===== src/rtl/clock_pkg.sv =====
// clock_pkg: shared definitions for the clock datapath BCD counters.
//   BCD_W / BCD_MAX : BCD digit width and largest legal digit value.
//   bcd_t / bcd2_t  : one BCD digit / a tens:ones digit pair.
//   digit_op_e      : per-digit operation selected by a counter's control logic.
//   bin2bcd()       : binary 0..99 to tens:ones, for elaboration-time constants.
package clock_pkg;

  localparam int unsigned BCD_W   = 4;
  localparam int unsigned BCD_MAX = 9;

  typedef logic [BCD_W-1:0] bcd_t;

  typedef struct packed {
    bcd_t tens;
    bcd_t ones;
  } bcd2_t;

  typedef enum logic [2:0] {
    OP_HOLD,
    OP_CLR,
    OP_LOAD,
    OP_INC,
    OP_DEC
  } digit_op_e;

  function automatic bcd2_t bin2bcd(input int unsigned v);
    bcd2_t r;
    r.tens = bcd_t'(v / 10);
    r.ones = bcd_t'(v % 10);
    return r;
  endfunction

endpackage


===== src/rtl/bcd_modn_counter_digit.sv =====
// bcd_digit: one BCD digit register.
//   clk  : rising-edge clock
//   clrn : asynchronous active-low reset (digit -> 0)
//   op_i : hold / clear / load d_i / increment / decrement
//   d_i  : value taken on OP_LOAD
//   q_o  : registered digit
// Increment past WRAP returns to 0; decrement below 0 returns to WRAP.
module bcd_digit
  import clock_pkg::*;
#(
  parameter int unsigned WRAP = BCD_MAX
) (
  input  logic      clk,
  input  logic      clrn,
  input  digit_op_e op_i,
  input  bcd_t      d_i,
  output bcd_t      q_o
);

  localparam bcd_t WRAP_B = bcd_t'(WRAP);

  bcd_t q_d, q_q;

  always_comb begin
    q_d = q_q;
    case (op_i)
      OP_CLR:  q_d = '0;
      OP_LOAD: q_d = d_i;
      OP_INC:  q_d = (q_q == WRAP_B) ? '0 : q_q + bcd_t'(1);
      OP_DEC:  q_d = (q_q == '0) ? WRAP_B : q_q - bcd_t'(1);
      default: q_d = q_q;
    endcase
  end

  always_ff @(posedge clk or negedge clrn) begin
    if (!clrn) q_q <= '0;
    else       q_q <= q_d;
  end

  assign q_o = q_q;

endmodule


===== src/rtl/bcd_modn_counter.sv =====
// bcd_modn_counter: two-digit BCD up/down counter, modulo MOD (2..99).
//   clk             : rising-edge clock
//   clrn            : asynchronous active-low reset, count -> 00
//   sclr            : synchronous clear (highest priority)
//   load            : synchronous load of D_tens:D_ones if the value is legal
//   D_tens / D_ones : BCD value to load
//   en              : count enable (carry/borrow from the previous stage)
//   up              : 1 = count up, 0 = count down
//   Q_tens / Q_ones : registered count
//   Co / Bo         : combinational carry (at MOD-1, up) / borrow (at 00, down)
//   load_err        : registered one-cycle pulse after a rejected load
module bcd_modn_counter
  import clock_pkg::*;
#(
  parameter int unsigned MOD      = 60,
  parameter int unsigned ONES_MAX = BCD_MAX
) (
  input  logic       clk,
  input  logic       clrn,
  input  logic       sclr,
  input  logic       load,
  input  logic [3:0] D_tens,
  input  logic [3:0] D_ones,
  input  logic       en,
  input  logic       up,
  output logic [3:0] Q_tens,
  output logic [3:0] Q_ones,
  output logic       Co,
  output logic       Bo,
  output logic       load_err
);

  if (MOD < 2 || MOD > 99) begin : g_bad_mod
    $fatal(1, "bcd_modn_counter: MOD=%0d outside 2..99", MOD);
  end

  localparam bcd2_t      TOP        = bin2bcd(MOD - 1);
  localparam logic [7:0] MOD_B      = 8'(MOD);
  localparam bcd_t       ONES_MAX_B = bcd_t'(ONES_MAX);
  localparam bcd_t       BCD_MAX_B  = bcd_t'(BCD_MAX);

  logic       at_top, at_zero, ld_ok;
  logic [7:0] d_lin;
  digit_op_e  ones_op, tens_op;
  bcd_t       ones_ld, tens_ld;
  logic       load_err_d, load_err_q;

  // Exact-match decodes: a corrupted out-of-range count never raises Co/Bo.
  assign at_top  = (Q_tens == TOP.tens) && (Q_ones == TOP.ones);
  assign at_zero = (Q_tens == '0) && (Q_ones == '0);

  // Worst case 15*10+15 = 165 still fits in 8 bits.
  assign d_lin = 8'(D_tens) * 8'd10 + 8'(D_ones);
  assign ld_ok = (D_ones <= ONES_MAX_B) && (D_tens <= BCD_MAX_B) && (d_lin < MOD_B);

  // The MOD-1 wrap is done at this level: up-wrap clears both digits,
  // down-wrap reuses the digit load path to install MOD-1.
  always_comb begin
    ones_op    = OP_HOLD;
    tens_op    = OP_HOLD;
    ones_ld    = D_ones;
    tens_ld    = D_tens;
    load_err_d = 1'b0;
    if (sclr) begin
      ones_op = OP_CLR;
      tens_op = OP_CLR;
    end else if (load) begin
      if (ld_ok) begin
        ones_op = OP_LOAD;
        tens_op = OP_LOAD;
      end else begin
        load_err_d = 1'b1;
      end
    end else if (en) begin
      if (up) begin
        if (at_top) begin
          ones_op = OP_CLR;
          tens_op = OP_CLR;
        end else begin
          ones_op = OP_INC;
          if (Q_ones == ONES_MAX_B) tens_op = OP_INC;
        end
      end else begin
        if (at_zero) begin
          ones_op = OP_LOAD;
          tens_op = OP_LOAD;
          ones_ld = TOP.ones;
          tens_ld = TOP.tens;
        end else begin
          ones_op = OP_DEC;
          if (Q_ones == '0) tens_op = OP_DEC;
        end
      end
    end
  end

  bcd_digit #(.WRAP(ONES_MAX)) u_ones (
    .clk  (clk),
    .clrn (clrn),
    .op_i (ones_op),
    .d_i  (ones_ld),
    .q_o  (Q_ones)
  );

  bcd_digit #(.WRAP(BCD_MAX)) u_tens (
    .clk  (clk),
    .clrn (clrn),
    .op_i (tens_op),
    .d_i  (tens_ld),
    .q_o  (Q_tens)
  );

  always_ff @(posedge clk or negedge clrn) begin
    if (!clrn) load_err_q <= 1'b0;
    else       load_err_q <= load_err_d;
  end

  assign load_err = load_err_q;
  assign Co       = en && up && at_top;
  assign Bo       = en && !up && at_zero;

endmodule


===== config.mk =====
export PLATFORM = ihp-sg13g2
export DESIGN_NAME = bcd_modn_counter
export DESIGN_NICKNAME = d
export VERILOG_FILES = /design/src/rtl/clock_pkg.sv /design/src/rtl/bcd_modn_counter_digit.sv /design/src/rtl/bcd_modn_counter.sv
export SDC_FILE = /design/constraint.sdc
export NUM_CORES = 1
export LEC_CHECK = 0
export BUFFER_PORTS_ARGS = -buffer_cell sg13g2_buf_2
export CAP_MARGIN = 20
export CORE_AREA = 20 20 83 86
export CTS_BUF_LIST = sg13g2_buf_4 sg13g2_buf_8
export CTS_CLUSTER_DIAMETER = 150
export DETAILED_ROUTE_END_ITERATION = 10
export DIE_AREA = 0 0 103 106
export PLACE_DENSITY_LB_ADDON = 0.15
export SLEW_MARGIN = 15
export SYNTH_ARGS = -nofsm -noshare
export SYNTH_HDL_FRONTEND = slang
export SYNTH_SLANG_ARGS = --single-unit

===== constraint.sdc =====
create_clock -name clk -period 2.74 [get_ports clk]
set_input_delay 0.548 -clock clk [delete_from_list [all_inputs] [get_ports clk]]
set_output_delay 0.548 -clock clk [all_outputs]
set_load 0.1 [all_outputs]

==> summary.txt, run 1 <==
Clock network
  • Clock root cell: buf_4
  • Clk buf depth: 2
  • Setup Buffers After CTS: 0
  • Clock Pin Slew Worst Setup and Hold Paths: 0.04 ns
  • H-tree depth: 1
  • Clock sink total: 9
  • CTS Buf Count: 3
  • Clock Latency Late Sink: 0.16 ns
  • CTS Hold Bufs: 0
  • CTS tree: built
  • CTS resizes: 0

Die
  • DIE WIDTH: 103 µm
  • Core ar.: 0.003774 mm²
  • Tapcells: 0
  • Die Y: 106 µm
  • Initial Util: 50.91%
  • I/O pin total: 25
  • FP Rows: 16
  • Die area: 0.01092 mm²

Critical path
  • Critical Path Max Stage Delay: 0.24 ns
  • Worst Setup Path Type: register to output port
  • CP bufs+invs: 2
  • Critical path capture point type: output port
  • Max FO, Critical Path: 8
  • R2R Setup Slk: 1.05 ns
  • Critical Path AT: 1.39 ns
  • Critical Path RT: 2.19 ns
  • Worst setup SP type: register
  • Crit path max-delay family: simple AND/OR/NAND/NOR gates
  • Slowest stage cell, crit path: nor4_1
  • Critical path cell sequence: buf_1 -> nand2_1 -> nor4_1 -> and3_1 -> buf_2

Placement
  • Cell Count Post-Placement: 181
  • Port bufs: 24
  • Final GP Congestion: 0.5082
  • Area of placed instances: 0.002110 mm²
  • HPWL Detailed: 3693 µm

STA
  • Peak Freq: 515.4 MHz
  • Setup-failing EPs final: 0
  • Fin crit period: 1.940 ns
  • Final setup TNS: 0 ns
  • Worst slew margin: 83.91%
  • Final period utilization: 70.81%
  • RSZ-0062 raised after global routing: no
  • Slew @ Worst Pin: 0.4035 ns
  • Clock Skew: 0.001951 ns
  • Max-fanout violation count: 0
  • Final hold vios: 0
  • Pins over their slew limit: 0

Drt
  • WL final: 4443 µm
  • Detailed-route via count: 1244
  • Post-route ant nets: 0
  • DR iter-0 viols: 75
  • Metal2 Wirelength: 2154 µm
  • First drt pass iteration count: 4
  • Routed WL per cell: 24.02 µm
  • DRC: 0
  • Metal4 Wirelength: 52 µm
  • Metal3 routed WL: 2235 µm
  • Vias per cell: 6.724

Yosys
  • YS warnings: 1
  • Post-synthesis sequential area ratio: 22.95%
  • FF+latch count, synth: 9
  • Synth unique cells: 29
  • Synth Cell Area: 0.001921 mm²
  • Mapped Nets: 167
  • Syn Area/Cell: 12.56 µm²
  • Post-synthesis cell count: 153

Global route
  • GRT Total Usage: 5.732%
  • Antenna violations before repair: 0
  • First-pass GRT wire length: 7192 µm
  • Largest net degree at the start of global routing: 9
  • Final global-route overflow total: 0
  • Vias in the first global route: 1191

Power
  • Worst-case vdd ir drop: 1.157 mV
  • Pleak: 107.5 nW
  • Pwr/cell area: 272.4 mW/mm²

Status
  • Status: finished clean

Final layout
  • Final instance count without filler cells: 185
  • Antenna cells: 0
  • Fill count: 231
  • Fraction of final layout cells with drive strength greater than 1: 16.22%
  • Post-route cell area: 0.002159 mm²
  • Fin nets: 200
  • Layout area overhead: 12.37%

Hold path
  • HP Class: register to register

Run
  • Max-Cap Viols: 0
## logic make-up after synthesis
| group | count (synthesis) | synth area share (%) |
|---|---|---|
| and+or+nand+nor | 95 | 49.29 |
| xor gates and xnor gates | 1 | 0.7555 |
| AOI/OAI and AO/OA | 31 | 16.62 |
| muxes | 1 | 1.983 |
| DFF | 9 | 22.95 |
| buffers and inverters | 16 | 8.404 |
## routing by layer
metal / part of all wire, % / track usage, % / vias up
Metal4: 1.2 / 0 / 0
Metal1: - / - / 648
Metal5: 0 / 0 / -
Metal2: 48 / 13.79 / 582
Metal3: 50 / 9.710 / 14
## layout by cell type, fill, tap and decap left out, drive strengths merged
cell,n
or3,1
a221oi,3
or2,5
dfrbpq,9
nor3,7
a22oi,2
or4,9
nand4,6
a21oi,7
and2,7
mux4,1
and4,1
nand2b,6
xnor2,1
and3,2
nand2,11
nor2b,2
o21ai,14
inv,8
nor4,13
nand3,10
a21o,5
buf,40
nand3b,2
nor2,13
## power breakdown
group	internal (mW)	switching (mW)
Sequential	0.210	0.0136
Combinational	0.0883	0.209
Clock	0.0411	0.0260
## synth_stat cells (all sizes together)
master	count	area share, %
or3	1	0.66
and3	2	1.3
a21oi	7	3.3
nand2b	6	2.8
buf	9	6.4
nor3	7	4.4
a22oi	2	1.1
or4	9	6.8
xnor2	1	0.76
a21o	5	3.3
nand4	6	3.4
o21ai	14	6.6
a221oi	3	2.3
or2	5	2.4
mux4	1	2.0
and4	1	0.76
nor4	13	7.4
and2	7	3.3
nand3	10	4.7
nand2	11	4.2
nor2b	2	0.94
nor2	13	4.9
inv	7	2.0
nand3b	2	1.3
dfrbpq	9	23
## per-stage QoR
step | setup WS [ns] | util, % | total power [mW] | hold slack [ns]
after global placement | 0.9813 | 55.91 | 0.5153 | 0.3636
after floorplan | 0.7933 | - | 0.4860 | 0.6335
final | 0.7997 | 57.21 | 0.5881 | 0.3659
after detailed placement | 0.9493 | 55.91 | 0.5192 | 0.3736
after global routing | 0.6708 | 57.21 | 0.6203 | 0.3942
after CTS | 0.7913 | 57.21 | 0.5875 | 0.3719
## final cells by class
| class | count | area, µm² | share of cell area [%] |
|---|---|---|---|
| clock buffers | 3 | 43.55 | 2.017 |
| clock inverters | 1 | 5.443 | 0.2521 |
| inverters | 7 | 38.10 | 1.765 |
| multi-input cells | 128 | 1319 | 61.09 |
| flip-flops and latches | 9 | 440.9 | 20.42 |
| repair buffers | 37 | 312.1 | 14.45 |
## tightest hold or removal path: stages (launching register included)
cell and delay, ns:
dfrbpq_1 0.18, mux4_1 0.09, nand3_1 0.05
## worst paths after layout
path                                           start  cells past startpoint                   endpoint
hold / removal             u_ones.q_o[3]$_DFFE_PN0P_                      2  u_ones.q_o[3]$_DFFE_PN0P_
setup / recovery           u_ones.q_o[0]$_DFFE_PN0P_                      5                         Co
max in group asynchronous                       clrn                      2  u_tens.q_o[1]$_DFFE_PN0P_
hold reg to reg            u_ones.q_o[3]$_DFFE_PN0P_                      2  u_ones.q_o[3]$_DFFE_PN0P_
min in group asynchronous                       clrn                      1  u_ones.q_o[3]$_DFFE_PN0P_
setup reg to reg           u_ones.q_o[0]$_DFFE_PN0P_                      7  u_tens.q_o[1]$_DFFE_PN0P_
## state kept, by name (all words and copies together), names as in the netlist
name        flops
load_err        1
u_tens.q_o      4
u_ones.q_o      4
Note: power is estimated with default switching activity, not from simulation.
==> run 2: changes to the inputs <==
- clock period: 2.74 -> 1.9 ns (I/O delays scaled with it)
==> run 2 against run 1 <==
Against the previous run:
- routed wire length increased by 1.1%
- clock power grew 49%
- critical path depth did not move
==> summary.txt, run 2 (synthesis results as in run 1) <==
Status
  • Status: finished clean

STA
  • Hold slack: 0.3897 ns
  • Setup-failing EPs final: 0
  • Final setup TNS: 0 ns
  • Slew @ Worst Pin: 0.3947 ns
  • Worst slew margin: 84.26%
  • Fin crit period: 1.652 ns
  • Max-fanout violation count: 0
  • Final hold vios: 0
  • Peak Freq: 605.3 MHz
  • Final period utilization: 86.96%
  • Pins over their slew limit: 0
  • RSZ-0062 raised after global routing: no
  • Clock Skew: 0.0003696 ns

Die
  • Core ar.: 0.003774 mm²
  • Initial Util: 50.91%
  • DIE WIDTH: 103 µm
  • Die area: 0.01092 mm²
  • Die Y: 106 µm
  • Tapcells: 0
  • FP Rows: 16
  • I/O pin total: 25

Placement
  • Port bufs: 24
  • Area of placed instances: 0.002110 mm²
  • HPWL Detailed: 3775 µm
  • Final GP Congestion: 0.5105

Hold path
  • HP Class: primary input to async pin

Critical path
  • Worst R2R End: u_tens.q_o[1]$_DFFE_PN0P_
  • Critical path cell sequence: buf_1 -> or4_1 -> nor3_2 -> and2_1 -> buf_2
  • CP bufs+invs: 2
  • Critical path capture point type: output port
  • Max FO, Critical Path: 8
  • FF-to-FF path depth: 7
  • Critical Path Max Stage Delay: 0.29 ns
  • Worst Setup Path Type: register to output port
  • Crit path max-delay family: simple AND/OR/NAND/NOR gates
  • R2R Setup Slk: 0.37 ns
  • Critical Path AT: 1.27 ns
  • Critical R2R Launch: u_ones.q_o[0]$_DFFE_PN0P_
  • Critical Path RT: 1.52 ns
  • Worst setup SP type: register
  • Slowest stage cell, crit path: or4_1

Clock network
  • Clock sink total: 9
  • H-tree depth: 1
  • Clock root cell: buf_4
  • Clock Pin Slew Worst Setup and Hold Paths: 0.04 ns
  • CTS Buf Count: 3
  • CTS tree: built
  • Clk buf depth: 2
  • CTS resizes: 0
  • Setup Buffers After CTS: 0
  • CTS Hold Bufs: 0
  • Clock Latency Late Sink: 0.16 ns

Drt
  • WL final: 4491 µm
  • Vias per cell: 6.811
  • Post-route ant nets: 0
  • DR iter-0 viols: 100
  • Detailed-route via count: 1260
  • DRC: 0
  • First drt pass iteration count: 4
  • Routed WL per cell: 24.28 µm

Global route
  • Antenna violations before repair: 0
  • Metal4 usage: 0%
  • Final global-route overflow total: 0
  • Routing usage on Metal2: 13.89%
  • Vias in the first global route: 1231
  • First-pass GRT wire length: 7221 µm
  • Metal3 GRT Util: 9.908%
  • GRT Total Usage: 5.809%
  • Layer with the highest usage: Metal2
  • Largest net degree at the start of global routing: 9

Final layout
  • Final core utilization: 57.21%
  • Fraction of final layout cells with drive strength greater than 1: 16.22%
  • Antenna cells: 0
  • Post-route cell area: 0.002159 mm²
  • Layout area overhead: 12.37%
  • Fill count: 237
  • Most frequent cells in the layout: buf_2, o21ai_1, nor4_1, nor2_1, buf_1
  • Fin nets: 200
  • Most common cell after layout, fill and taps aside: buf_2

Run
  • Max-Cap Viols: 0

Power
  • Pwr/cell area: 392.7 mW/mm²
  • Pleak: 106.3 nW
  • Worst-case vdd ir drop: 1.345 mV
## run 2: per-stage QoR
stage | power (mW) | cells | setup slack, ns
floorplan | 0.7009 | 153 | 0.1213
global placement | 0.7415 | 181 | 0.4079
detailed placement | 0.7474 | 181 | 0.3642
CTS | 0.8467 | 185 | 0.2431
global route | 0.8943 | 185 | 0.1737
finish | 0.8480 | 185 | 0.2478
## run 2: per-layer routing
layer,wire (µm),up-vias
Metal5,0,-
Metal4,207,0
Metal2,1991,574
Metal1,-,647
Metal3,2292,39
## run 2: worst max path at each step
stage	start	endpoint	cells past startpoint
2_1_floorplan	u_ones.q_o[0]$_DFFE_PN0P_	Co	4
3_3_place_gp	load	u_ones.q_o[3]$_DFFE_PN0P_	6
3_5_place_dp	up	u_tens.q_o[1]$_DFFE_PN0P_	7
4_1_cts	u_ones.q_o[0]$_DFFE_PN0P_	Bo	5
5_1_grt	u_ones.q_o[0]$_DFFE_PN0P_	Bo	5
6_report	u_ones.q_o[0]$_DFFE_PN0P_	Bo	5
## run 2: layout make-up
cell class                 count  area, µm²  area share (%)
clock buffer                   3      43.55           2.017
multi-input combinational    128       1319           61.09
clock inverter                 1      5.443          0.2521
inverter                       7      38.10           1.765
sequential                     9      440.9           20.42
timing repair buffer          37      312.1           14.45
## run 2: power by group
| part | internal, mW | switching [mW] |
|---|---|---|
| combinational | 0.127 | 0.295 |
| clock | 0.0593 | 0.0404 |
| sequential | 0.302 | 0.0238 |
